[config.mk]
export PLATFORM = ihp-sg13g2
export DESIGN_NAME = seven_segment_monitor
export DESIGN_NICKNAME = d
export VERILOG_FILES = /design/src/rtl/seven_segment_monitor.sv
export SDC_FILE = /design/constraint.sdc
export NUM_CORES = 1
export LEC_CHECK = 0
export BUFFER_PORTS_ARGS = -buffer_cell sg13g2_buf_2
export CORE_ASPECT_RATIO = 0.6
export CORE_MARGIN = 20
export CORE_UTILIZATION = 41
export DETAILED_ROUTE_END_ITERATION = 10
export GPL_TIMING_DRIVEN = 0
export MAX_ROUTING_LAYER = Metal4
export SYNTH_ARGS = -nofsm -noshare
export SYNTH_HDL_FRONTEND = slang
export SYNTH_SLANG_ARGS = --single-unit
[constraint.sdc]
create_clock -name clk -period 1.5 [get_ports clk]
set_clock_uncertainty 0.05 [all_clocks]
set_input_delay 0.3 -clock clk [delete_from_list [all_inputs] [get_ports clk]]
set_output_delay 0.3 -clock clk [all_outputs]
set_load 0.1 [all_outputs]
[src/rtl/seven_segment_monitor.sv]
// rtl/seven_segment_monitor.sv - seven-segment bus monitor: synchroniser, stability filter, BCD decode, change counter
// Define SEG_SEQ_CHECK_EN to build the 0->9->0 digit sequence checker.
module seven_segment_monitor #(
  parameter int STABLE_CYCLES = 4,
  parameter int COUNT_WIDTH   = 16
) (
  input  logic                   clk,
  input  logic                   reset_n,
  input  logic [6:0]             seg_in,
  input  logic                   clear,
  output logic [3:0]             digit,
  output logic                   digit_valid,
  output logic                   bad_pattern,
  output logic                   update,
  output logic [COUNT_WIDTH-1:0] change_count,
  output logic                   seq_error,
  output logic [7:0]             seq_error_count
);

  localparam logic [7:0] LAST_CNT = 8'(STABLE_CYCLES - 1);

  logic [6:0] s1, s2, cand, acc;
  logic [7:0] cnt;
  logic       accept;
  logic       cand_valid, acc_valid;
  logic [3:0] cand_digit, acc_digit;

  // Returns {valid, digit}; digit is 0 for anything that is not a digit code.
  function automatic logic [4:0] decode(input logic [6:0] p);
    case (p)
      7'h3F:   decode = {1'b1, 4'd0};
      7'h06:   decode = {1'b1, 4'd1};
      7'h5B:   decode = {1'b1, 4'd2};
      7'h4F:   decode = {1'b1, 4'd3};
      7'h66:   decode = {1'b1, 4'd4};
      7'h6D:   decode = {1'b1, 4'd5};
      7'h7D:   decode = {1'b1, 4'd6};
      7'h07:   decode = {1'b1, 4'd7};
      7'h7F:   decode = {1'b1, 4'd8};
      7'h6F:   decode = {1'b1, 4'd9};
      default: decode = 5'd0;
    endcase
  endfunction

  assign accept = (s2 == cand) && (cnt == LAST_CNT) && (cand != acc);
  assign {cand_valid, cand_digit} = decode(cand);
  assign {acc_valid, acc_digit}   = decode(acc);

  assign digit       = acc_digit;
  assign digit_valid = acc_valid;
  assign bad_pattern = (acc != 7'h00) && !acc_valid;

  always_ff @(posedge clk or negedge reset_n) begin
    if (!reset_n) begin
      s1     <= 7'h00;
      s2     <= 7'h00;
      cand   <= 7'h00;
      cnt    <= 8'd0;
      acc    <= 7'h00;
      update <= 1'b0;
    end else begin
      s1 <= seg_in;
      s2 <= s1;
      // Any movement of the synchronised pattern restarts the stability window.
      if (s2 != cand) begin
        cand <= s2;
        cnt  <= 8'd0;
      end else if (cnt != 8'hFF) begin
        cnt <= cnt + 8'd1;
      end
      update <= accept;
      if (accept) acc <= cand;
    end
  end

  always_ff @(posedge clk or negedge reset_n) begin
    if (!reset_n) begin
      change_count <= '0;
    end else if (clear) begin
      change_count <= '0;
    end else if (accept && (change_count != '1)) begin
      change_count <= change_count + COUNT_WIDTH'(1);
    end
  end

`ifdef SEG_SEQ_CHECK_EN
  typedef enum logic {NO_REF, HAVE_REF} seq_state_t;

  seq_state_t state;
  logic [3:0] prev;
  logic [3:0] next_expected;

  assign next_expected = (prev == 4'd9) ? 4'd0 : prev + 4'd1;

  always_ff @(posedge clk or negedge reset_n) begin
    if (!reset_n) begin
      state           <= NO_REF;
      prev            <= 4'd0;
      seq_error       <= 1'b0;
      seq_error_count <= 8'd0;
    end else begin
      if (accept) begin
        if (cand_valid) begin
          prev  <= cand_digit;
          state <= HAVE_REF;
        end else begin
          state <= NO_REF;
        end
      end
      // clear only touches the error record; the reference digit survives it.
      if (clear) begin
        seq_error       <= 1'b0;
        seq_error_count <= 8'd0;
      end else if (accept && cand_valid && (state == HAVE_REF) && (cand_digit != next_expected)) begin
        seq_error <= 1'b1;
        if (seq_error_count != 8'hFF) seq_error_count <= seq_error_count + 8'd1;
      end
    end
  end
`else
  assign seq_error       = 1'b0;
  assign seq_error_count = 8'd0;
`endif

endmodule
==> results.toml, run 1 <==
[outcome]
status = "completed"

[clock_tree]
cts_max_level = 3
cts-buffers-inserted = 9
clk_latency_ps = 170
clock_sinks = 53
cts_buffer_depth = 2
cts_tree = "built"
path_clk_slew_ps = 30
cts_root_buffer = "buf_8"

[route]
dr_wl_metal4_um = 83
drcViolationCount = 0
via_per_inst = 5.75
metal3_length_um = 4210
highest_layer = "Metal4"
ant_nets = 0
wl_metal2_um = 4410
drt-total-wl_um = 8700
vias = 2092
dr.pass1.iters = 4
first_iter_violations = 64
wl_per_cell_um = 23.9

[cells_and_area]
final_cells = 364
final_net_count = 369
drive_above_1_share = 0.286
fin_util = 0.548
antenna_cells = 0
area_delta_synth_final_pct = 24.8

[critical_path]
rr_worst_depth = 9
r2r_start = "s2[5]"
worstSetupPathType = "reg -> reg"
critPathRequiredTime_ps = 1510
arrival_ps = 1490
start_kind = "flop"
r2r-end = "change_count[6]"
cp-end-kind = "flop"
r2r_slack_ps = 20
critPathMaxFanout = 3

[worst_hold_path]
hold_depth = 0
hold_class = "reg -> reg"
hold_path_end = "s2[6]"
holdCritStartpoint = "s1[6]"

[floorplanning]
rows = 21
die_w_um = 181
io_pins = 42
start_util = 0.439
dieArea_sq_mm = 0.0226
die-height_um = 125
taps = 0
core_area_sq_mm = 0.0112

[grt]
grt_start_max_net_pins = 9
grt_pass1_vias = 2180
antenna_found_initial = 0
grtUsageTotal = 0.0720
grt-ovfl-total = 0
grt_pass1_wl_um = 13500

[power]
ir_drop_uv = 7070
power_density_mw_per_mm2 = 469
p_leak_nw = 353

[job]
cap_viol_max_count = 0

[timing]
fin_setup_tns_ps = 0
worst_slew_pin_slew_ps = 263
clock.fmax_ghz = 0.675
whs_ps = 142
final.setup.worst_slack_ps = 18.9
setup-violations-final = 0
drv_fanout = 0
post-route-min-period_ps = 1480
slew_viol_final = 0
maxSlewHeadroom = 0.895
finalHoldViolCount = 0
fin_crit_sh = 0.987
rsz0062_at_grt = "yes"

[logic_synthesis]
avgSynthCellArea_sq_um = 18.1
synth_flop_cell = "dfrbpq_1"
synth_area_sq_mm = 0.00492
yosysSeqAreaShare = 0.528
synth_commonest_cells = "53 x dfrbpq_1, 28 x nor2_1, 22 x buf_1, 22 x mux2_1, 15 x nor2b_1"
synth_top_area_cell = "dfrbpq_1"
yosysTopAreaCellShare = 0.528
synth_seq_cells = 53
yosysUniqueCellTypes = 29
synthCells = 272
yosysMostFrequentCell = "dfrbpq_1"
synth_area_leaders = "dfrbpq_1 53%, mux2_1 8.1%, nor2_1 4.1%"
ys_warn_count = 1

[place]
dp.cells = 329
hpwl_um = 6510
routabilityCongestion = 0.596
port_buffers = 31
pre_cts_ws_ps = -332
## area by class of cell
| class | instances | area, sq um |
|---|---|---|
| buffer | 28 | 258 |
| clock buffer | 13 | 241 |
| clock inverter | 3 | 16.3 |
| fill | 621 | 5060 |
| inverter | 10 | 54.4 |
| multi-input combinational | 178 | 2100 |
| sequential | 53 | 2630 |
| tie | 9 | 65.3 |
| timing repair buffer | 70 | 766 |
## how the worst max path moves through the flow
stage	start	endpoint	slack, ps	cells past startpoint
after CTS	cnt[5]	change_count[13]	6	7
after global routing	s2[5]	change_count[6]	-50	9
final	s2[5]	change_count[6]	20	9
after floorplan	acc[4]	bad_pattern	-160	5
after detailed placement	acc[5]	change_count[1]	-330	9
after global placement	acc[3]	acc[2]	-20	6
## stage by stage
| stage | total power [mW] | cell area [sq um] |
|---|---|---|
| final | 2.88 | 6140 |
| after global routing | 2.96 | 6140 |
| after CTS | 2.89 | 5910 |
| after detailed placement | 2.07 | 5440 |
| after global placement | 2.06 | 5310 |
| after floorplan | 2.03 | 5030 |
## kinds of logic (layout without fill, tap and decap cells)
kind of cell / count (synthesis) / count (layout) / share of synthesized area
simple gates: 120 / 120 / 0.235
flops: 53 / 53 / 0.528
buf+inv: 40 / 124 / 0.0671
mux: 23 / 23 / 0.0852
compound gates: 19 / 19 / 0.0358
xor+xnor: 16 / 16 / 0.0472
other cells: 1 / 9 / 0.00148
## where the power goes
part	switching (mW)	total [mW]	internal (mW)
combinational	0.0914	0.126	0.0343
clock	0.341	0.819	0.478
sequential	0.0103	1.93	1.92
total	0.443	2.88	2.44
## placed cells by master, fill, tap and decap left out, types with 4 or more instances in the layout
master,n
buf_1,51
buf_2,37
dfrbpq_1,32
nor2_1,26
mux2_1,22
dfrbpq_2,21
buf_8,18
nor2b_1,14
inv_1,13
xor2_1,11
a21oi_1,10
nor3_1,10
nor4_2,10
nand2_1,9
tielo,9
nand3_1,8
nand4_1,8
nor4_1,6
o21ai_1,5
xnor2_1,5
and2_1,4
and3_1,4
## layer usage
layer   global-route usage  vias to the layer above
Metal5                   -                        -
Metal4                   0                        0
Metal3              0.0959                       21
Metal2               0.112                      937
Metal1                   -                     1134
## state kept, by name (all words and copies together) (netlist names)
signal        flops
s1                7
s2                7
change_count     16
update            1
cand              7
acc               7
cnt               8
## repair_timing
action	4_1_cts	5_1_grt
setup buffers	8	13
setup endpoints to repair	30	26
pin swaps	6	9
resized for setup	27	22
hold buffers	0	0
## worst max-delay path, stage by stage (launching register included)
cell and delay [ps]:
dfrbpq_2 190, xor2_1 110, nor4_2 230, buf_1 120, buf_1 70, buf_1 60, nand4_1 80, buf_2 120
nor4_2 160, mux2_1 190
No activity file was read; power rests on OpenSTA's default activity.
==> run 2: changes to the inputs <==
==> constraint.sdc (replaced) <==
create_clock -name clk -period 1.74 [get_ports clk]
set_clock_uncertainty 0.05 [all_clocks]
set_input_delay 0.174 -clock clk [delete_from_list [all_inputs] [get_ports clk]]
set_output_delay 0.174 -clock clk [all_outputs]
set_load 0.1 [all_outputs]
==> results.toml, run 2 (synthesis results as in run 1) <==
[floorplanning]
die_w_um = 181
rows = 21
core_area_sq_mm = 0.0112
die-height_um = 125
taps = 0
io_pins = 42
start_util = 0.439
dieArea_sq_mm = 0.0226

[cells_and_area]
multiInputGateArea_sq_mm = 0.00200
drive_above_1_share = 0.163
fill_cells = 654
seqCellArea_sq_mm = 0.00260
largest_reg_flops = 16
final_cell_mix = "53 x dfrbpq_1, 43 x buf_1, 36 x buf_2"
area_delta_synth_final_pct = 14.9
antenna_cells = 0
regMostFlops = "change_count"
mostFrequentLayoutCell = "dfrbpq_1"
biggestRegsByFlops = "change_count (16), cnt (8)"
final_net_count = 353

[clock_tree]
post_cts_resized = 0
cts_buffer_depth = 2
cts_max_level = 3
ctsHoldBuffers = 0
clock_sinks = 53
cts-buffers-inserted = 9
path_clk_slew_ps = 30
cts_root_buffer = "buf_8"
postCtsSetupRepairBufs = 2
clk_latency_ps = 180
cts_tree = "built"

[critical_path]
critPathSlowestCell = "nor4_2"
critPathMaxFanout = 8
critPathBufInv = 4
slowest_delay_ps = 210
arrival_ps = 1590
cp-end-kind = "flop"
worstSetupPathType = "reg -> reg"
path_cells = "buf_8, buf_1, xnor2_1, nand4_1, nor4_2, buf_8, buf_1, nor4_1, mux2_1"
start_kind = "flop"
cp_top_family = "buffers and inverters"
critPathRequiredTime_ps = 1750

[route]
first_iter_violations = 77
wl_per_cell_um = 24.2
drt-total-wl_um = 8310
vias = 1980
dr.pass1.iters = 4
via_per_inst = 5.76
drcViolationCount = 0
ant_nets = 0

[timing]
drv_fanout = 0
finalHoldViolCount = 0
fin_crit_sh = 0.910
rsz0062_at_grt = "no"
post-route-min-period_ps = 1580
whs_ps = 34.7
slew_viol_final = 0
maxSlewHeadroom = 0.881
clock.fmax_ghz = 0.631
final.setup.worst_slack_ps = 156
setup-violations-final = 0
worst_slew_pin_slew_ps = 298

[grt]
grt_start_max_net_pins = 9
antenna_found_initial = 0
metal2_usage = 0.113
grtUsageTotal = 0.0703
grt_pass1_wl_um = 13200
grt-ovfl-total = 0
grt_most_used_layer = "Metal2"
grt_use_metal3 = 0.0911
grtUsagemetal4 = 0
grt_pass1_vias = 2073

[outcome]
status = "completed"

[place]
port_buffers = 31
routabilityCongestion = 0.620
hpwl_um = 6360
pre_cts_ws_ps = -22.7

[power]
p_leak_nw = 373
swShare = 0.155
power_frac_clock = 0.278
pwr-share-seq = 0.680
pwr-share-comb = 0.042
ir_drop_uv = 9970
p_switching_mw = 0.379
power_density_mw_per_mm2 = 433
internal_power_mw = 2.07

[job]
cap_viol_max_count = 0

[worst_hold_path]
hold_class = "in -> reg"
## run 2: changes by cell type in the layout (fill, tap and decap cells not counted), sizes merged
cell	change
buf	-20
## run 2: through the flow
stage          power, mW  TNS (ps)   util  cells  instance area, sq um
2_1_floorplan       1.75         0      -    280                  4990
3_3_place_gp        1.77         0  0.470    311                  5270
3_5_place_dp        1.78     -72.1  0.483    330                  5410
4_1_cts             2.46         0  0.504    344                  5650
5_1_grt             2.51         0  0.504    344                  5650
6_report            2.45         0  0.504    344                  5650
## run 2: final cells by class
class                           instances  area share
Sequential cell                        53       0.460
Multi-Input combinational cell        178       0.353
Timing Repair Buffer                   52      0.0768
Buffer                                 30      0.0488
Clock buffer                            9      0.0376
Tie cell                                9      0.0116
Inverter                               10     0.00963
Clock inverter                          3     0.00289
## run 2: metal layers
layer | part of all wire | wire length (um)
Metal5 | 0 | 0
Metal4 | 0.0018 | 15
Metal2 | 0.50 | 4120
Metal3 | 0.50 | 4170
## run 2: worst register-to-register path, delay by kind of cell (launching register included)
family        cells  stage delay [ps]
flops             1              190
simple gates      3              440
mux               1              150
xor+xnor          1              130
buf+inv           4              510
## run 2: worst paths after layout
| kind | start | to | slack (ps) | cells past startpoint |
|---|---|---|---|---|
| worst max-delay path | acc[5] | change_count[2] | 160 | 9 |
| worst min-delay path | seg_in[2] | s1[2] | 30 | 1 |
| worst max register to register | acc[5] | change_count[2] | 160 | 9 |
| worst min register to register | s1[1] | s2[1] | 140 | 0 |
| max in group asynchronous | reset_n | acc[3] | 770 | 4 |
| min in group asynchronous | reset_n | change_count[8] | 300 | 2 |
## run 2: power groups by stage
stage / logic [mW] / clock network, mW / registers (mW)
after global routing: 0.110 / 0.738 / 1.67
after detailed placement: 0.102 / 0 / 1.68
after CTS: 0.102 / 0.697 / 1.66
after floorplan: 0.0689 / 0 / 1.68
after global placement: 0.0943 / 0 / 1.68
final: 0.103 / 0.681 / 1.66
==> run 3: changes to the inputs <==
Settings changed: CORE_UTILIZATION 41 to 25, REMOVE_ABC_BUFFERS set to 1.
==> results.toml, run 3 (synthesis results as in run 1) <==
[critical_path]
start_kind = "flop"
cp_top_family = "simple AND/OR/NAND/NOR gates"
critPathSlowestCell = "nor4_1"
critPathBufInv = 1
critPathRequiredTime_ps = 1740
path_cells = "or4_1, nor4_2, nand3_1, buf_1, nor4_1, mux2_1"
arrival_ps = 1600
cp-end-kind = "flop"
slowest_delay_ps = 240
critPathMaxFanout = 8
worstSetupPathType = "reg -> reg"

[power]
p_switching_mw = 0.375
internal_power_mw = 2.06
pwr-share-comb = 0.039
p_leak_nw = 879
swShare = 0.154
pwr-share-seq = 0.682
ir_drop_uv = 2390
power_frac_clock = 0.278
power_density_mw_per_mm2 = 452

[grt]
grtUsageTotal = 0.0504
grt-ovfl-total = 0
antenna_found_initial = 0
grt_pass1_vias = 2097
grt_pass1_wl_um = 13700
grt_start_max_net_pins = 9

[timing]
drv_fanout = 0
finalHoldViolCount = 0
worst_slew_pin_slew_ps = 326
maxSlewHeadroom = 0.870
whs_ps = 37.4
fin_setup_tns_ps = 0
post-route-min-period_ps = 1600
fin_crit_sh = 0.920
rsz0062_at_grt = "no"
setup-violations-final = 0
clock.fmax_ghz = 0.625
slew_viol_final = 0

[clock_tree]
cts_buffer_depth = 2
clk_latency_ps = 170
ctsHoldBuffers = 0
cts_root_buffer = "buf_8"
postCtsSetupRepairBufs = 0
clock_sinks = 53
cts_tree = "built"
cts_max_level = 3
path_clk_slew_ps = 30
cts-buffers-inserted = 9

[place]
port_buffers = 32
hpwl_um = 6960
routabilityCongestion = 0.590

[floorplanning]
die-height_um = 149
dieArea_sq_mm = 0.0329
rows = 28
io_pins = 42
start_util = 0.258
die_w_um = 221
taps = 0
core_area_sq_mm = 0.0191

[cells_and_area]
final_cell_mix = "53 x dfrbpq_1, 33 x buf_2, 28 x nor2_1"
biggestRegsByFlops = "change_count (16), cnt (8)"
area_delta_synth_final_pct = 9.74
regMostFlops = "change_count"
antenna_cells = 0
largest_reg_flops = 16
mostFrequentLayoutCell = "dfrbpq_1"
final_net_count = 327
drive_above_1_share = 0.154

[job]
cap_viol_max_count = 0

[outcome]
status = "completed"

[route]
first_iter_violations = 92
dr.pass1.iters = 4
drcViolationCount = 0
drt-total-wl_um = 8760
vias = 1980
ant_nets = 0
wl_per_cell_um = 27.5
via_per_inst = 6.23

[worst_hold_path]
hold_class = "in -> reg"
## run 3: path summary, 6_finish.rpt
kind	startpoint	end	slack, ps	cells after the start
min in group asynchronous	reset_n	change_count[14]	320	2
max in group asynchronous	reset_n	s2[0]	630	5
min	seg_in[4]	s1[4]	40	1
min reg2reg	s1[5]	s2[5]	140	0
max reg2reg	cnt[5]	change_count[11]	140	6
max	cnt[5]	change_count[11]	140	6
## run 3: per-stage QoR
stage	utilization	setup slack, ps	cell area [sq um]	power, mW	cells
2_1_floorplan	-	-423	4700	1.73	250
3_3_place_gp	0.261	-113	4990	1.76	282
3_5_place_dp	0.270	30.5	5170	1.77	306
4_1_cts	0.282	13.6	5390	2.46	318
5_1_grt	0.283	7.58	5400	2.50	318
6_report	0.283	139	5400	2.44	318
## run 3: layout make-up
type                    count  area (sq um)
repair buffers             56           466
multi-input cells         178          1990
tie cells                   9          65.3
clock inverters             3          16.3
clock buffers               9           212
flip-flops and latches     53          2600
fillers                  1287         13700
inverters                  10          54.4
## run 3: per-layer routing
metal	GRT usage	up-vias	routed length [um]
Metal4	0	0	126
Metal1	-	1046	-
Metal3	0.0606	39	4000
Metal5	-	-	0
Metal2	0.0877	895	4630
## run 3: power groups by stage
| stage | combinational, mW | clock, mW | sequential (mW) |
|---|---|---|---|
| global placement | 0.0852 | 0 | 1.68 |
| floorplan | 0.0564 | 0 | 1.68 |
| CTS | 0.0954 | 0.696 | 1.66 |
| detailed placement | 0.0955 | 0 | 1.68 |
| finish | 0.0953 | 0.679 | 1.66 |
| global route | 0.103 | 0.728 | 1.66 |
## run 3: timing repair
item	4_1_cts	5_1_grt
gates resized for setup	0	2
setup endpoints to repair	0	8
endpoints found under the hold margin	0	0
